[config.mk]
export PLATFORM = ihp-sg13g2
export DESIGN_NAME = arbitro_mux4_rr
export DESIGN_NICKNAME = d
export VERILOG_FILES = /design/src/rtl/arbitro_mux4_rr.sv
export SDC_FILE = /design/constraint.sdc
export NUM_CORES = 1
export LEC_CHECK = 0
export BUFFER_PORTS_ARGS = -buffer_cell sg13g2_buf_1
export CORE_MARGIN = 24
export CORE_UTILIZATION = 29
export DETAILED_ROUTE_END_ITERATION = 16
export SLEW_MARGIN = 10
export SYNTH_ARGS = -nofsm -noshare
export SYNTH_HDL_FRONTEND = slang
export SYNTH_SLANG_ARGS = --single-unit
export TNS_END_PERCENT = 5
[constraint.sdc]
create_clock -name clk -period 1.3 [get_ports clk]
set_clock_uncertainty 0.2 [all_clocks]
set_input_delay 0.13 -clock clk [delete_from_list [all_inputs] [get_ports clk]]
set_output_delay 0.13 -clock clk [all_outputs]
set_load 0.01 [all_outputs]
[src/rtl/arbitro_mux4_rr.sv]
// Round-robin arbiter sharing one 32-bit datapath resource among four
// requesters. Drives the select of the external 4:1 mux and a one-hot grant,
// holds each grant until the resource acknowledges or a timeout expires,
// and rotates priority so a continuously requesting unit cannot starve.
module arbitro_mux4_rr #(
    parameter int TIMEOUT = 16,
    parameter int CNT_W   = 8
) (
    input  logic       clk,
    input  logic       rst_n,
    input  logic [3:0] req,
    input  logic       mem_ack,
    output logic [3:0] gnt,
    output logic [1:0] control,
    output logic       mem_valid,
    output logic       busy,
    output logic       err,
    output logic [1:0] err_id
);

    localparam logic [0:0]       ST_IDLE  = 1'b0;
    localparam logic [0:0]       ST_GRANT = 1'b1;
    localparam logic [CNT_W-1:0] CNT_LAST = CNT_W'(TIMEOUT - 1);
    localparam logic [CNT_W-1:0] CNT_MAX  = {CNT_W{1'b1}};

    // Round-robin search starting at ptr_v. Returns {found, index}.
    // Offsets are scanned from farthest to nearest so the nearest set bit,
    // i.e. the highest-priority one, is the last to overwrite the result.
    function automatic logic [2:0] rr_pick(input logic [3:0] req_v,
                                           input logic [1:0] ptr_v);
        logic [2:0] res;
        logic [1:0] idx;
        res = 3'b000;
        for (int k = 3; k >= 0; k--) begin
            idx = ptr_v + 2'(k);
            if (req_v[idx]) begin
                res = {1'b1, idx};
            end else begin
                res = res;
            end
        end
        return res;
    endfunction

    // Index to one-hot grant vector.
    function automatic logic [3:0] to_onehot(input logic [1:0] idx);
        return 4'b0001 << idx;
    endfunction

    logic [0:0]       state_r, state_s;
    logic [1:0]       ptr_r, ptr_s;
    logic [CNT_W-1:0] cnt_r, cnt_s;
    logic [3:0]       gnt_r, gnt_s;
    logic [1:0]       control_r, control_s;
    logic             mem_valid_r, mem_valid_s;
    logic             busy_r, busy_s;
    logic             err_r, err_s;
    logic [1:0]       err_id_r, err_id_s;

    logic [2:0]       idle_pick_s;
    logic [1:0]       next_ptr_s;
    logic [2:0]       rearb_pick_s;
    logic             timeout_s;
    logic             release_s;

    // Fresh arbitration from IDLE uses the stored pointer and raw requests.
    assign idle_pick_s  = rr_pick(req, ptr_r);
    // On release, priority moves past the served requester, which is also
    // masked so it cannot be regranted while it still holds req high.
    assign next_ptr_s   = control_r + 2'd1;
    assign rearb_pick_s = rr_pick(req & ~gnt_r, next_ptr_s);
    assign timeout_s    = (cnt_r == CNT_LAST);
    assign release_s    = mem_ack | timeout_s;

    // Next-state and next-output computation for the IDLE/GRANT machine.
    always_comb begin
        state_s     = state_r;
        ptr_s       = ptr_r;
        cnt_s       = cnt_r;
        gnt_s       = gnt_r;
        control_s   = control_r;
        mem_valid_s = mem_valid_r;
        busy_s      = busy_r;
        err_s       = 1'b0;
        err_id_s    = err_id_r;
        case (state_r)
            ST_IDLE: begin
                // mem_ack is deliberately ignored here.
                cnt_s = {CNT_W{1'b0}};
                if (idle_pick_s[2]) begin
                    state_s     = ST_GRANT;
                    gnt_s       = to_onehot(idle_pick_s[1:0]);
                    control_s   = idle_pick_s[1:0];
                    mem_valid_s = 1'b1;
                    busy_s      = 1'b1;
                end else begin
                    state_s     = ST_IDLE;
                    gnt_s       = 4'b0000;
                    control_s   = 2'd0;
                    mem_valid_s = 1'b0;
                    busy_s      = 1'b0;
                end
            end
            ST_GRANT: begin
                if (release_s) begin
                    ptr_s = next_ptr_s;
                    cnt_s = {CNT_W{1'b0}};
                    // An ack in the timeout cycle is a normal completion.
                    if (!mem_ack) begin
                        err_s    = 1'b1;
                        err_id_s = control_r;
                    end else begin
                        err_s    = 1'b0;
                        err_id_s = err_id_r;
                    end
                    if (rearb_pick_s[2]) begin
                        state_s     = ST_GRANT;
                        gnt_s       = to_onehot(rearb_pick_s[1:0]);
                        control_s   = rearb_pick_s[1:0];
                        mem_valid_s = 1'b1;
                        busy_s      = 1'b1;
                    end else begin
                        state_s     = ST_IDLE;
                        gnt_s       = 4'b0000;
                        control_s   = 2'd0;
                        mem_valid_s = 1'b0;
                        busy_s      = 1'b0;
                    end
                end else begin
                    // Grant held stable; request drops are ignored.
                    if (cnt_r != CNT_MAX) begin
                        cnt_s = cnt_r + CNT_W'(1);
                    end else begin
                        cnt_s = cnt_r;
                    end
                end
            end
            default: begin
                state_s     = ST_IDLE;
                ptr_s       = 2'd0;
                cnt_s       = {CNT_W{1'b0}};
                gnt_s       = 4'b0000;
                control_s   = 2'd0;
                mem_valid_s = 1'b0;
                busy_s      = 1'b0;
                err_s       = 1'b0;
                err_id_s    = 2'd0;
            end
        endcase
    end

    // State and registered outputs; asynchronous reset clears everything.
    always_ff @(posedge clk or negedge rst_n) begin
        if (!rst_n) begin
            state_r     <= ST_IDLE;
            ptr_r       <= 2'd0;
            cnt_r       <= {CNT_W{1'b0}};
            gnt_r       <= 4'b0000;
            control_r   <= 2'd0;
            mem_valid_r <= 1'b0;
            busy_r      <= 1'b0;
            err_r       <= 1'b0;
            err_id_r    <= 2'd0;
        end else begin
            state_r     <= state_s;
            ptr_r       <= ptr_s;
            cnt_r       <= cnt_s;
            gnt_r       <= gnt_s;
            control_r   <= control_s;
            mem_valid_r <= mem_valid_s;
            busy_r      <= busy_s;
            err_r       <= err_s;
            err_id_r    <= err_id_s;
        end
    end

    assign gnt       = gnt_r;
    assign control   = control_r;
    assign mem_valid = mem_valid_r;
    assign busy      = busy_r;
    assign err       = err_r;
    assign err_id    = err_id_r;

endmodule
[Word-level counts from Yosys, hierarchy flattened]
Index checks and enable logic that the tools add are counted.
Storage, ports and cells
  bits in registers: 21
  input port bits: 7
  output and inout bits: 11
  word-level logic and storage cells: 81
Cells by class
  add/subtract/negate cells: 8
  order comparisons: 8
  eq/ne operators: 4
  shift operators: 2
  multiplexer cells: 44
  bitwise gates (word level): 5
  reduce and logical (&&, ||, !) cells: 2
Operators with widths (count)
  < comparator 2 x 3 -> 1 bit, second input constant: 8
  two-way mux 3 bit: 8
  binary-select mux 1 bit (select 2 bit): 8
  two-way mux 8 bit: 2
  case mux 8 bit (2 select lines): 1
  two-way mux 1 bit: 15
  two-way mux 4 bit: 3
  adder 2 bit, second input constant: 4
  adder 8 x 1 -> 8 bit, second input constant: 1
  == test 8 x 4 -> 1 bit, second input constant: 1
  != test 8 bit, second input constant: 1
  case mux 4 bit (2 select lines): 1
  << shifter 1 x 2 -> 4 bit, first input constant: 2
  adder 2 x 1 -> 2 bit, second input constant: 3
  two-way mux 2 bit: 3
  AND 4 bit: 1
  NOT 4 bit: 1
  case mux 1 bit (2 select lines): 2
  case mux 2 bit (2 select lines): 1
  != test 3 x 1 -> 1 bit, second input constant: 1
  AND reduction 3 bit: 1
  != test 2 x 1 -> 1 bit, second input constant: 1
  NOT 1 bit: 2
  AND reduction 2 bit: 1
  OR 1 bit: 1

[Logic depth before layout (Yosys ltp)]
Gate-level depths: netlist of the first run.
  word-level depth: 12
  depth in mapped cells: 6

[Worst setup path before layout of the first run]
Ideal clock, no wire load.
  path type: register to register
  start: reg control_r[1], in the netlist control[1]
  end: reg gnt_r[0], in the netlist gnt[0]
  setup time: 129 ps
  arrival: 830 ps
  required time: 971 ps
  slack: 141 ps
  stages on the path, launching flop included: 7
  cells stage by stage: dfrbpq_1 buf_8 nor2b_1 a22oi_1 and4_1 nand4_1 a22oi_1
Between the ends
  word-level cells in the longest chain between the ends: 12
  elaborated cells between the ends (all ways): 20
Ends and longest elaborated chain
  start: declaration: line 54  | logic [1:0] control_r, control_s;
  start signal: assignment: line 169  | control_r <= control_s;
  adder 2 x 1 -> 2 bit (*): line 70  | assign next_ptr_s = control_r + 2'd1;
  adder 2 bit: line 35  | idx = ptr_v + 2'(k);
  binary-select mux 1 bit (select 2 bit): line 36  | if (req_v[idx]) begin
  two-way mux 1 bit (implied by the code): line 36
  two-way mux 3 bit (3 in series): line 36
  two-way mux 3 bit (*): line 36
  << shifter 1 x 2 -> 4 bit: line 47  | return 4'b0001 << idx;
  two-way mux 4 bit (*): line 116  | if (rearb_pick_s[2]) begin
  two-way mux 4 bit (*): line 105  | if (release_s) begin
  case mux 4 bit (2 select lines) (*): line 86  | case (state_r)
  end signal: assignment: line 168  | gnt_r <= gnt_s;
  end: declaration: line 53  | logic [3:0] gnt_r, gnt_s;
Every way passes the cells marked *; elsewhere a longest branch is shown, timed or not. The select of a mux whose other input is x is not followed.
A chain may end at the register's enable or synchronous reset.

[Final worst setup path of the first run]
  start: reg gnt_r[1], in the netlist gnt[1]
  end: reg gnt_r[0], in the netlist gnt[0]
Between the ends
  word-level cells in the longest chain between the ends: 12
  elaborated cells between the ends (all ways): 18
Ends and longest elaborated chain
  NOT 4 bit (*): line 71  | assign rearb_pick_s = rr_pick(req & ~gnt_r, next_ptr_s);
  AND 4 bit (*): line 71
  binary-select mux 1 bit (select 2 bit): line 36
  two-way mux 1 bit (implied by the code): line 36
  two-way mux 3 bit (3 in series): line 36
  two-way mux 3 bit (*): line 36
  << shifter 1 x 2 -> 4 bit: line 47
  two-way mux 4 bit (*): line 116
  two-way mux 4 bit (*): line 105
  case mux 4 bit (2 select lines) (*): line 86
Marked as above.

==> run_results.csv, run 1 <==
group,metric,value,unit
status,outcome,"finished clean",
placement,dpl_cell_area,2360,sq um
critical_path,critPathSlowestCell,"dfrbpq_1",
route,vias,1076,
global_routing,grt_pass1_wl,6440,microns
cells_and_area,fin_nets,176,
route,routed_via_density,6.33,
placement,dpl.hpwl,3110,microns
critical_path,path_class,"reg -> reg",
critical_path,cp_max_fo,5,
logic_synthesis,netlist_area,2260,sq um
route,antenna_left,0,
critical_path,crit_path_end,"gnt[0]",
placement,gp_congestion,0.459,
global_routing,gr-total-overflow,0,
placement,port_buffers,17,
global_routing,antenna_found_initial,0,
cells_and_area,multiInputGateArea,1130,sq um
power,clockPowerShare,13.1,%
hold_path,worstHoldPathType,"in -> reg",
timing,max_slew_margin,91.4,%
floorplanning,coreArea,7300,sq um
floorplanning,well_tap_count,0,
cells_and_area,final_common_cell,"buf_1",
route,wl_per_cell,24.0,microns
critical_path,r2r_cells,5,
floorplanning,rows,22,
power,power.density,905,nW/um^2
clock_tree,htreeDepth,2,
logic_synthesis,yosysTopAreaCell,"dfrbpq_1",
critical_path,cp-end-kind,"flop",
timing,final-setup-viol-count,0,
clock_tree,insertion_delay,190,ps
global_routing,grt_usage,3.20,%
clock_tree,root_buffer,"buf_4",
cells_and_area,final_cell_mix,"buf_1, dfrbpq_1, inv_1, nor2_1, a21oi_1",
cells_and_area,regArea,1030,sq um
power,p_sw,0.000661,W
logic_synthesis,postSynthAreaPerCell,15.9,sq um
floorplanning,die_y,136,microns
logic_synthesis,synth_nets,149,
timing,tns,0,ps
critical_path,regToRegSetupSlack,80,ps
timing,drv_fanout,0,
timing,fin_crit_sh,93.9,%
critical_path,arrival,1080,ps
power,p_int,0.00158,W
timing,rsz0062_at_grt,"no",
clock_tree,cts_tree,"built",
power,switching_share,29.5,%
timing,worst_pin_slew,216,ps
route,firstDrtPassIters,4,
clock_tree,clock-sinks,21,
logic_synthesis,ys.flop_type,"dfrbpq_1",
global_routing,grt_max_degree,9,
cells_and_area,fill_cells,488,
route,drtIter0Drc,58,
timing,finalMaxSlewViolations,0,
route,drc,0,
critical_path,critPathLaunch,"gnt[1]",
job,maxCapViolations,0,
power,leakage,310,nW
floorplanning,die-area,18600,sq um
power,power.share.sequential,55.2,%
logic_synthesis,synth_cell_types,31,
cells_and_area,area_growth_syn_to_layout,9.56,%
timing,max_freq,0.819,GHz
global_routing,grt_pass1_vias,1085,
logic_synthesis,synth_top_area_share,45.5,%
critical_path,max_stage_delay,220,ps
floorplanning,die_w,136,microns
logic_synthesis,netlist_instances,142,
floorplanning,ios,18,
logic_synthesis,synth-seq-cells,21,
critical_path,crit_chain,"nand2b_2 -> o21ai_1 -> a21o_1 -> nand4_1 -> a22oi_1",
timing,hold_ws,18.8,ps
logic_synthesis,seq_area_frac_synth,45.5,%
critical_path,cp.required,1160,ps
critical_path,r2r_end,"gnt[0]",
floorplanning,start_util,30.9,%
power,comb_power_share,31.7,%
cells_and_area,drive_gt1_share,11.2,%
critical_path,crit_path_start_kind,"flop",
logic_synthesis,ys_warn_count,1,
cells_and_area,fin_area,2470,sq um
critical_path,r2r_start,"gnt[1]",
clock_tree,clk_pin_slew_worst_paths,40,ps
clock_tree,clock_path_buffers,2,
timing,finalCriticalPeriod,1220,ps
logic_synthesis,ys_top_cells_by_area,"dfrbpq_1, a21oi_1, nor2_1",
cells_and_area,antenna_cells,0,
clock_tree,numCtsBuffers,5,
route,routed_wirelength,4080,microns
power,ir_drop,5510,uV
timing,hold_viol,0,
layer usage:
metal   routed length [microns]  global-route usage (%)
Metal5                        0                       0
Metal4                      102                       0
Metal3                     1810                    4.95
Metal2                     2160                    8.23
area by class of cell:
cell class	instances	area share [%]
multi-input combinational	109	45.7
clock buffer	5	2.93
inverter	9	1.98
sequential	21	41.7
clock inverter	3	0.660
timing repair buffer	23	6.96
cells in the mapped netlist, types with 2 or more instances:
library cell  instances
nand3_1               7
nand2b_2              2
and4_1                2
a22oi_1               5
mux2_1                3
inv_1                 9
and3_1                2
nor2b_1               8
dfrbpq_1             21
xor2_1                2
nand3b_1              3
nor3_1                2
a21oi_2               2
nand4_1               7
and2_1                6
a21oi_1              10
a21o_1                4
xnor2_1               3
o21ai_1               7
nor2_1               12
nand2_1               8
or2_1                 2
nand2b_1              6
buf_8                 2
how the worst min path moves through the flow:
stage / startpoint / endpoint / slack (ps) / depth (start not counted)
6_report: mem_ack / cnt_r[7] / 20 / 3
5_1_grt: mem_ack / cnt_r[5] / 20 / 3
4_1_cts: mem_ack / cnt_r[7] / 10 / 3
3_5_place_dp: cnt_r[3] / cnt_r[3] / 110 / 2
3_3_place_gp: busy / busy / 100 / 2
2_1_floorplan: rst_n / busy / 30 / 0
metrics by stage:
step	util, %	total power (W)	setup WS, ps	std cells
6_report	33.9	0.00224	79.4	170
5_1_grt	33.9	0.00238	4.13	170
4_1_cts	33.5	0.00223	60.9	168
3_5_place_dp	32.3	0.00193	65.4	160
3_3_place_gp	32.3	0.00194	38.2	160
2_1_floorplan	-	0.00177	141	142
cell families after synthesis:
family / share of synthesized area (%)
multiplexers: 2.41
AO/OA/AOI/OAI: 13.4
XOR/XNOR: 3.21
buffers and inverters: 4.58
flip-flops: 45.5
AND/OR/NAND/NOR: 30.8
repair_timing:
item	4_1_cts	5_1_grt
hold buffers	0	0
resized for setup	0	4
setup buffers	0	2
endpoints found under the setup margin	0	2
state kept, by name, summed over array words and instances, names as in the netlist:
name,count
err,1
ptr_r,2
busy,1
cnt_r,8
state_r,1
gnt,4
err_id,2
control,2
worst max-delay path: cells and delay by family (launching register included):
kind,cells,cell delay [ps]
AOI/OAI and AO/OA,3,360
DFF,1,220
and+or+nand+nor,2,310
power by group through the flow:
stage | Sequential, W | Clock [W] | Combinational, W
floorplan | 0.00121 | 0 | 0.000555
global placement | 0.00124 | 0 | 0.000696
detailed placement | 0.00124 | 0 | 0.000687
CTS | 0.00123 | 0.000306 | 0.000696
global route | 0.00126 | 0.000332 | 0.000796
finish | 0.00124 | 0.000293 | 0.000710
No activity file was read; power rests on OpenSTA's default activity.
==> inputs of run 2 (changes only) <==
--- a/config.mk
+++ b/config.mk
@@ -5,10 +5,10 @@
 export SDC_FILE = /design/constraint.sdc
 export NUM_CORES = 1
 export LEC_CHECK = 0
-export BUFFER_PORTS_ARGS = -buffer_cell sg13g2_buf_1
 export CORE_MARGIN = 24
 export CORE_UTILIZATION = 29
 export DETAILED_ROUTE_END_ITERATION = 16
+export DONT_BUFFER_PORTS = 1
 export SLEW_MARGIN = 10
 export SYNTH_ARGS = -nofsm -noshare
 export SYNTH_HDL_FRONTEND = slang
==> run_results.csv, run 2 (same netlist as run 1, synthesis figures left out) <==
group,metric,value,unit
status,outcome,"finished clean",
route,routed_wirelength,4050,microns
global_routing,grt_max_degree,22,
clock_tree,numCtsBuffers,5,
floorplanning,well_tap_count,0,
floorplanning,coreArea,7300,sq um
clock_tree,root_buffer,"buf_4",
cells_and_area,final_util,33.6,%
critical_path,r2r_cells,5,
route,wl_metal2,2160,microns
global_routing,grt_pass1_vias,1082,
power,ir_drop,8550,uV
placement,port_buffers,0,
critical_path,cp_max_fo,8,
global_routing,antenna_found_initial,0,
timing,fin_crit_sh,94.4,%
global_routing,grt_pass1_wl,6580,microns
route,firstDrtPassIters,4,
critical_path,cp_top_family,"simple AND/OR/NAND/NOR gates",
cells_and_area,final_common_cell,"dfrbpq_1",
timing,rsz0062_at_grt,"no",
critical_path,r2r_end,"gnt[0]",
cells_and_area,fill_cells,490,
hold_path,holdPathStages,4,
cells_and_area,final_cell_mix,"dfrbpq_1, inv_1, nor2_1, buf_1, a21oi_1",
hold_path,min_to,"gnt[3]",
route,routed_via_density,6.63,
clock_tree,insertion_delay,190,ps
cells_and_area,drive_gt1_share,11.7,%
placement,dpl.hpwl,3090,microns
route,antenna_left,0,
route,drtIter0Drc,84,
critical_path,path_buf_inv,0,
critical_path,cp_common_cell,"a22oi_1",
clock_tree,htreeDepth,2,
job,maxCapViolations,0,
timing,drv_fanout,0,
critical_path,cp.required,1160,ps
clock_tree,cts_tree,"built",
placement,gp_congestion,0.447,
critical_path,arrival,1090,ps
floorplanning,rows,22,
critical_path,critPathSlowestCell,"dfrbpq_2",
timing,worst_pin_slew,235,ps
critical_path,crit_path_start_kind,"flop",
cells_and_area,area_growth_syn_to_layout,8.51,%
clock_tree,clk_pin_slew_worst_paths,40,ps
route,vias,1080,
floorplanning,die-area,18600,sq um
floorplanning,die_w,136,microns
cells_and_area,fin_nets,169,
route,wl_per_cell,24.9,microns
critical_path,regToRegSetupSlack,70,ps
timing,hold_viol,0,
cells_and_area,antenna_cells,0,
floorplanning,die_y,136,microns
hold_path,worstHoldPathType,"in -> reg",
critical_path,path_class,"reg -> reg",
cells_and_area,largest_register_ffs,8,
timing,finalMaxSlewViolations,0,
global_routing,grt_usage,3.25,%
timing,max_slew_margin,90.6,%
power,leakage,310,nW
timing,finalCriticalPeriod,1230,ps
global_routing,gr-total-overflow,0,
placement,dpl_cell_area,2270,sq um
clock_tree,clock-sinks,21,
critical_path,max_stage_delay,220,ps
floorplanning,start_util,30.9,%
route,metal3WireLength,1800,microns
clock_tree,clock_path_buffers,2,
timing,tns,0,ps
timing,final-setup-viol-count,0,
power,power.density,901,nW/um^2
cells_and_area,largest_register,"cnt_r",
floorplanning,ios,18,
critical_path,r2r_start,"control[1]",
hold_path,worstHoldStart,"req[2]",
cells_and_area,fin_area,2450,sq um
critical_path,crit_chain,"nor2b_1 -> a22oi_1 -> and4_1 -> nand4_1 -> a22oi_1",
critical_path,cp-end-kind,"flop",
timing,max_freq,0.815,GHz
route,metal4_length,89,microns
route,drc,0,
-- run 2: cell count changes in the layout (fill, tap and decap cells not counted) --
cell and change:
a21oi_2 +1, dlygate4sd3_1 +2, buf_2 -2, buf_1 -8, a21oi_1 -1, buf_4 +1
-- run 2: worst max path at each step --
stage	startpoint	end	cells past startpoint
final	control[1]	gnt[0]	5
after floorplan	control[1]	gnt[0]	6
after detailed placement	control[1]	gnt[0]	5
after global routing	cnt_r[4]	cnt_r[2]	6
after global placement	gnt[2]	gnt[0]	6
after CTS	control[1]	gnt[2]	5
-- run 2: what timing repair did --
| action | CTS | global route |
|---|---|---|
| setup buffers | 0 | 2 |
| endpoints found under the setup margin | 0 | 2 |
| hold buffers | 2 | 0 |
| hold endpoints to repair | 25 | 0 |
| gates resized for setup | 0 | 4 |
-- run 2: cell type report --
cell class	instances	area (sq um)	area share, %
multi-input combinational	109	1140	46.4
timing repair buffer	16	143	5.85
inverter	9	49.0	2.00
clock inverter	3	16.3	0.666
sequential	21	1030	42.1
clock buffer	5	72.6	2.96
-- run 2: worst reg2reg max path, stage delays in order, from the launching register on --
cell and delay, ps:
dfrbpq_2 220, nor2b_1 90, a22oi_1 120, and4_1 210, nand4_1 130, a22oi_1 120
-- run 2: metal layers --
metal,track usage [%],share of wire (%)
Metal2,8.21,53
Metal3,5.15,44
Metal4,0,2.2
Metal5,0,0
-- run 2: stage by stage --
step                      power (W)  instances  hold slack, ps  setup WS, ps
after floorplan             0.00177        142            27.0           141
after global placement      0.00190        148            44.1          88.7
after detailed placement    0.00190        148            43.5          72.4
after CTS                   0.00221        158            28.8          58.5
after global routing        0.00236        163            28.1          4.49
final                       0.00221        163            17.0          72.5
-- run 2: report_power, final --
group / total, W / switching [W] / internal (W)
Sequential: 0.00122 / 0.000115 / 0.00111
Clock: 0.000294 / 0.000146 / 0.000149
Combinational: 0.000692 / 0.000384 / 0.000309
==> inputs of run 3 (changes only) <==
--- a/config.mk
+++ b/config.mk
@@ -5,10 +5,11 @@
 export SDC_FILE = /design/constraint.sdc
 export NUM_CORES = 1
 export LEC_CHECK = 0
-export CORE_MARGIN = 24
+export CORE_MARGIN = 20
 export CORE_UTILIZATION = 29
 export DETAILED_ROUTE_END_ITERATION = 16
 export DONT_BUFFER_PORTS = 1
+export SETUP_SLACK_MARGIN = 0.15
 export SLEW_MARGIN = 10
 export SYNTH_ARGS = -nofsm -noshare
 export SYNTH_HDL_FRONTEND = slang
==> constraint.sdc (replaced) <==
create_clock -name clk -period 1 [get_ports clk]
set_clock_uncertainty 0.2 [all_clocks]
set_input_delay 0.1 -clock clk [delete_from_list [all_inputs] [get_ports clk]]
set_output_delay 0.1 -clock clk [all_outputs]
set_load 0.01 [all_outputs]
==> run_results.csv, run 3 (same netlist as run 1, synthesis figures left out) <==
group,metric,value,unit
clock_tree,htreeDepth,2,
power,power,0.00312,W
cells_and_area,largest_register,"cnt_r",
critical_path,cp-end-kind,"flop",
timing,fin_ws,-213,ps
critical_path,critPathSlowestCell,"dfrbpq_1",
critical_path,regToRegSetupSlack,-210,ps
status,failed_checks,"negative hold slack, negative setup slack",
timing,rsz0062_at_grt,"yes",
clock_tree,clk_pin_slew_worst_paths,40,ps
placement,port_buffers,0,
power,p_sw,0.000921,W
timing,finalCriticalPeriod,1210,ps
cells_and_area,final_util,37.3,%
timing,max_freq,0.825,GHz
power,switching_share,29.5,%
global_routing,grt_usage,3.94,%
global_routing,grt_pass1_vias,1175,
route,routed_via_density,6.11,
clock_tree,root_buffer,"buf_4",
critical_path,path_class,"reg -> reg",
power,ir_drop,6320,uV
route,vias,1197,
global_routing,antenna_found_initial,0,
critical_path,cp.required,870,ps
floorplanning,well_tap_count,0,
floorplanning,die-area,16400,sq um
timing,fin_crit_sh,121,%
route,wl_per_cell,23.3,microns
timing,worst_pin_slew,171,ps
timing,drv_fanout,0,
timing,hold_ws,-194,ps
floorplanning,die_w,128,microns
route,firstDrtPassIters,4,
power,comb_power_share,37.5,%
critical_path,max_stage_delay,190,ps
critical_path,cp_top_family,"simple AND/OR/NAND/NOR gates",
clock_tree,numCtsBuffers,5,
timing,max_slew_margin,93.2,%
floorplanning,coreArea,7300,sq um
cells_and_area,fill_cells,480,
power,power.density,1140,nW/um^2
clock_tree,insertion_delay,190,ps
clock_tree,clock_path_buffers,2,
route,antenna_left,0,
critical_path,arrival,1090,ps
clock_tree,clock-sinks,21,
cells_and_area,fin_nets,202,
clock_tree,cts_tree,"built",
global_routing,grt_max_degree,22,
route,drtIter0Drc,94,
critical_path,path_buf_inv,1,
floorplanning,start_util,30.9,%
timing,finalMaxSlewViolations,0,
global_routing,grt_pass1_wl,7110,microns
route,routed_wirelength,4570,microns
critical_path,cp_max_fo,6,
cells_and_area,largest_register_ffs,8,
timing,final-setup-viol-count,21,
cells_and_area,area_growth_syn_to_layout,20.7,%
cells_and_area,antenna_cells,0,
global_routing,gr-total-overflow,0,
critical_path,crit_path_start_kind,"flop",
cells_and_area,final_common_cell,"buf_1",
power,p_int,0.00220,W
placement,gp_congestion,0.475,
hold_path,worstHoldPathType,"in -> async",
job,maxCapViolations,0,
placement,dpl.hpwl,3410,microns
status,outcome,"finished, violations left",
route,drc,0,
floorplanning,die_y,128,microns
power,clockPowerShare,12.3,%
power,leakage,294,nW
cells_and_area,final_cell_mix,"buf_1, dfrbpq_1, inv_1, nor2_1",
critical_path,crit_chain,"nor2b_2 -> nand3_1 -> and4_1 -> buf_1 -> o21ai_1 -> a21o_1",
floorplanning,rows,22,
cells_and_area,drive_gt1_share,18.4,%
timing,hold_viol,29,
floorplanning,ios,18,
timing,tns,-2350,ps
power,power.share.sequential,50.2,%
-- run 3: final timing paths --
path                                from  cells past startpoint    endpoint
max in group asynchronous          rst_n                      0      gnt[3]
worst max-delay path              gnt[3]                      6  control[0]
worst min-delay path               rst_n                      0    cnt_r[1]
worst max register to register    gnt[3]                      6  control[0]
min in group clk                 mem_ack                      4      gnt[1]
worst min register to register  ptr_r[0]                      2    ptr_r[0]
-- run 3: repair_timing --
item                                   CTS  global route
resized for setup                       13             8
endpoints found under the hold margin   31            25
setup endpoints to repair               24            26
pin swaps                               12            14
setup buffers                            4             4
-- run 3: power by group through the flow --
stage	Clock [W]	Combinational (W)	Sequential, W
2_1_floorplan	0	0.000721	0.00158
3_3_place_gp	0	0.00104	0.00157
3_5_place_dp	0	0.00104	0.00158
4_1_cts	0.000394	0.00110	0.00157
5_1_grt	0.000431	0.00130	0.00159
6_report	0.000384	0.00117	0.00157
-- run 3: worst reg2reg max path: stages, from the launching register on --
cell and delay, ps:
dfrbpq_1 190, nor2b_2 120, nand3_1 140, and4_1 160
buf_1 80, o21ai_1 80, a21o_1 120
-- run 3: metrics by stage --
stage / area, sq um / setup slack [ps] / cells
floorplan: 2260 / -109 / 142
global placement: 2510 / -190 / 180
detailed placement: 2510 / -208 / 180
CTS: 2670 / -176 / 192
global route: 2730 / -285 / 196
finish: 2730 / -213 / 196
-- run 3: area by class of cell --
cell class                 instances  area [sq um]  share of cell area [%]
timing repair buffer              49           381                    14.0
sequential                        21          1040                    38.1
inverter                           9          49.0                    1.80
clock inverter                     3          16.3                   0.599
clock buffer                       5          72.6                    2.66
multi-input combinational        109          1170                    42.8
-- run 3: layer usage --
layer / global-route usage [%] / wire (microns) / vias up
Metal5: 0 / 0 / -
Metal4: 0 / 185 / 0
Metal3: 6.48 / 2080 / 33
Metal2: 9.63 / 2300 / 544
Metal1: - / - / 620
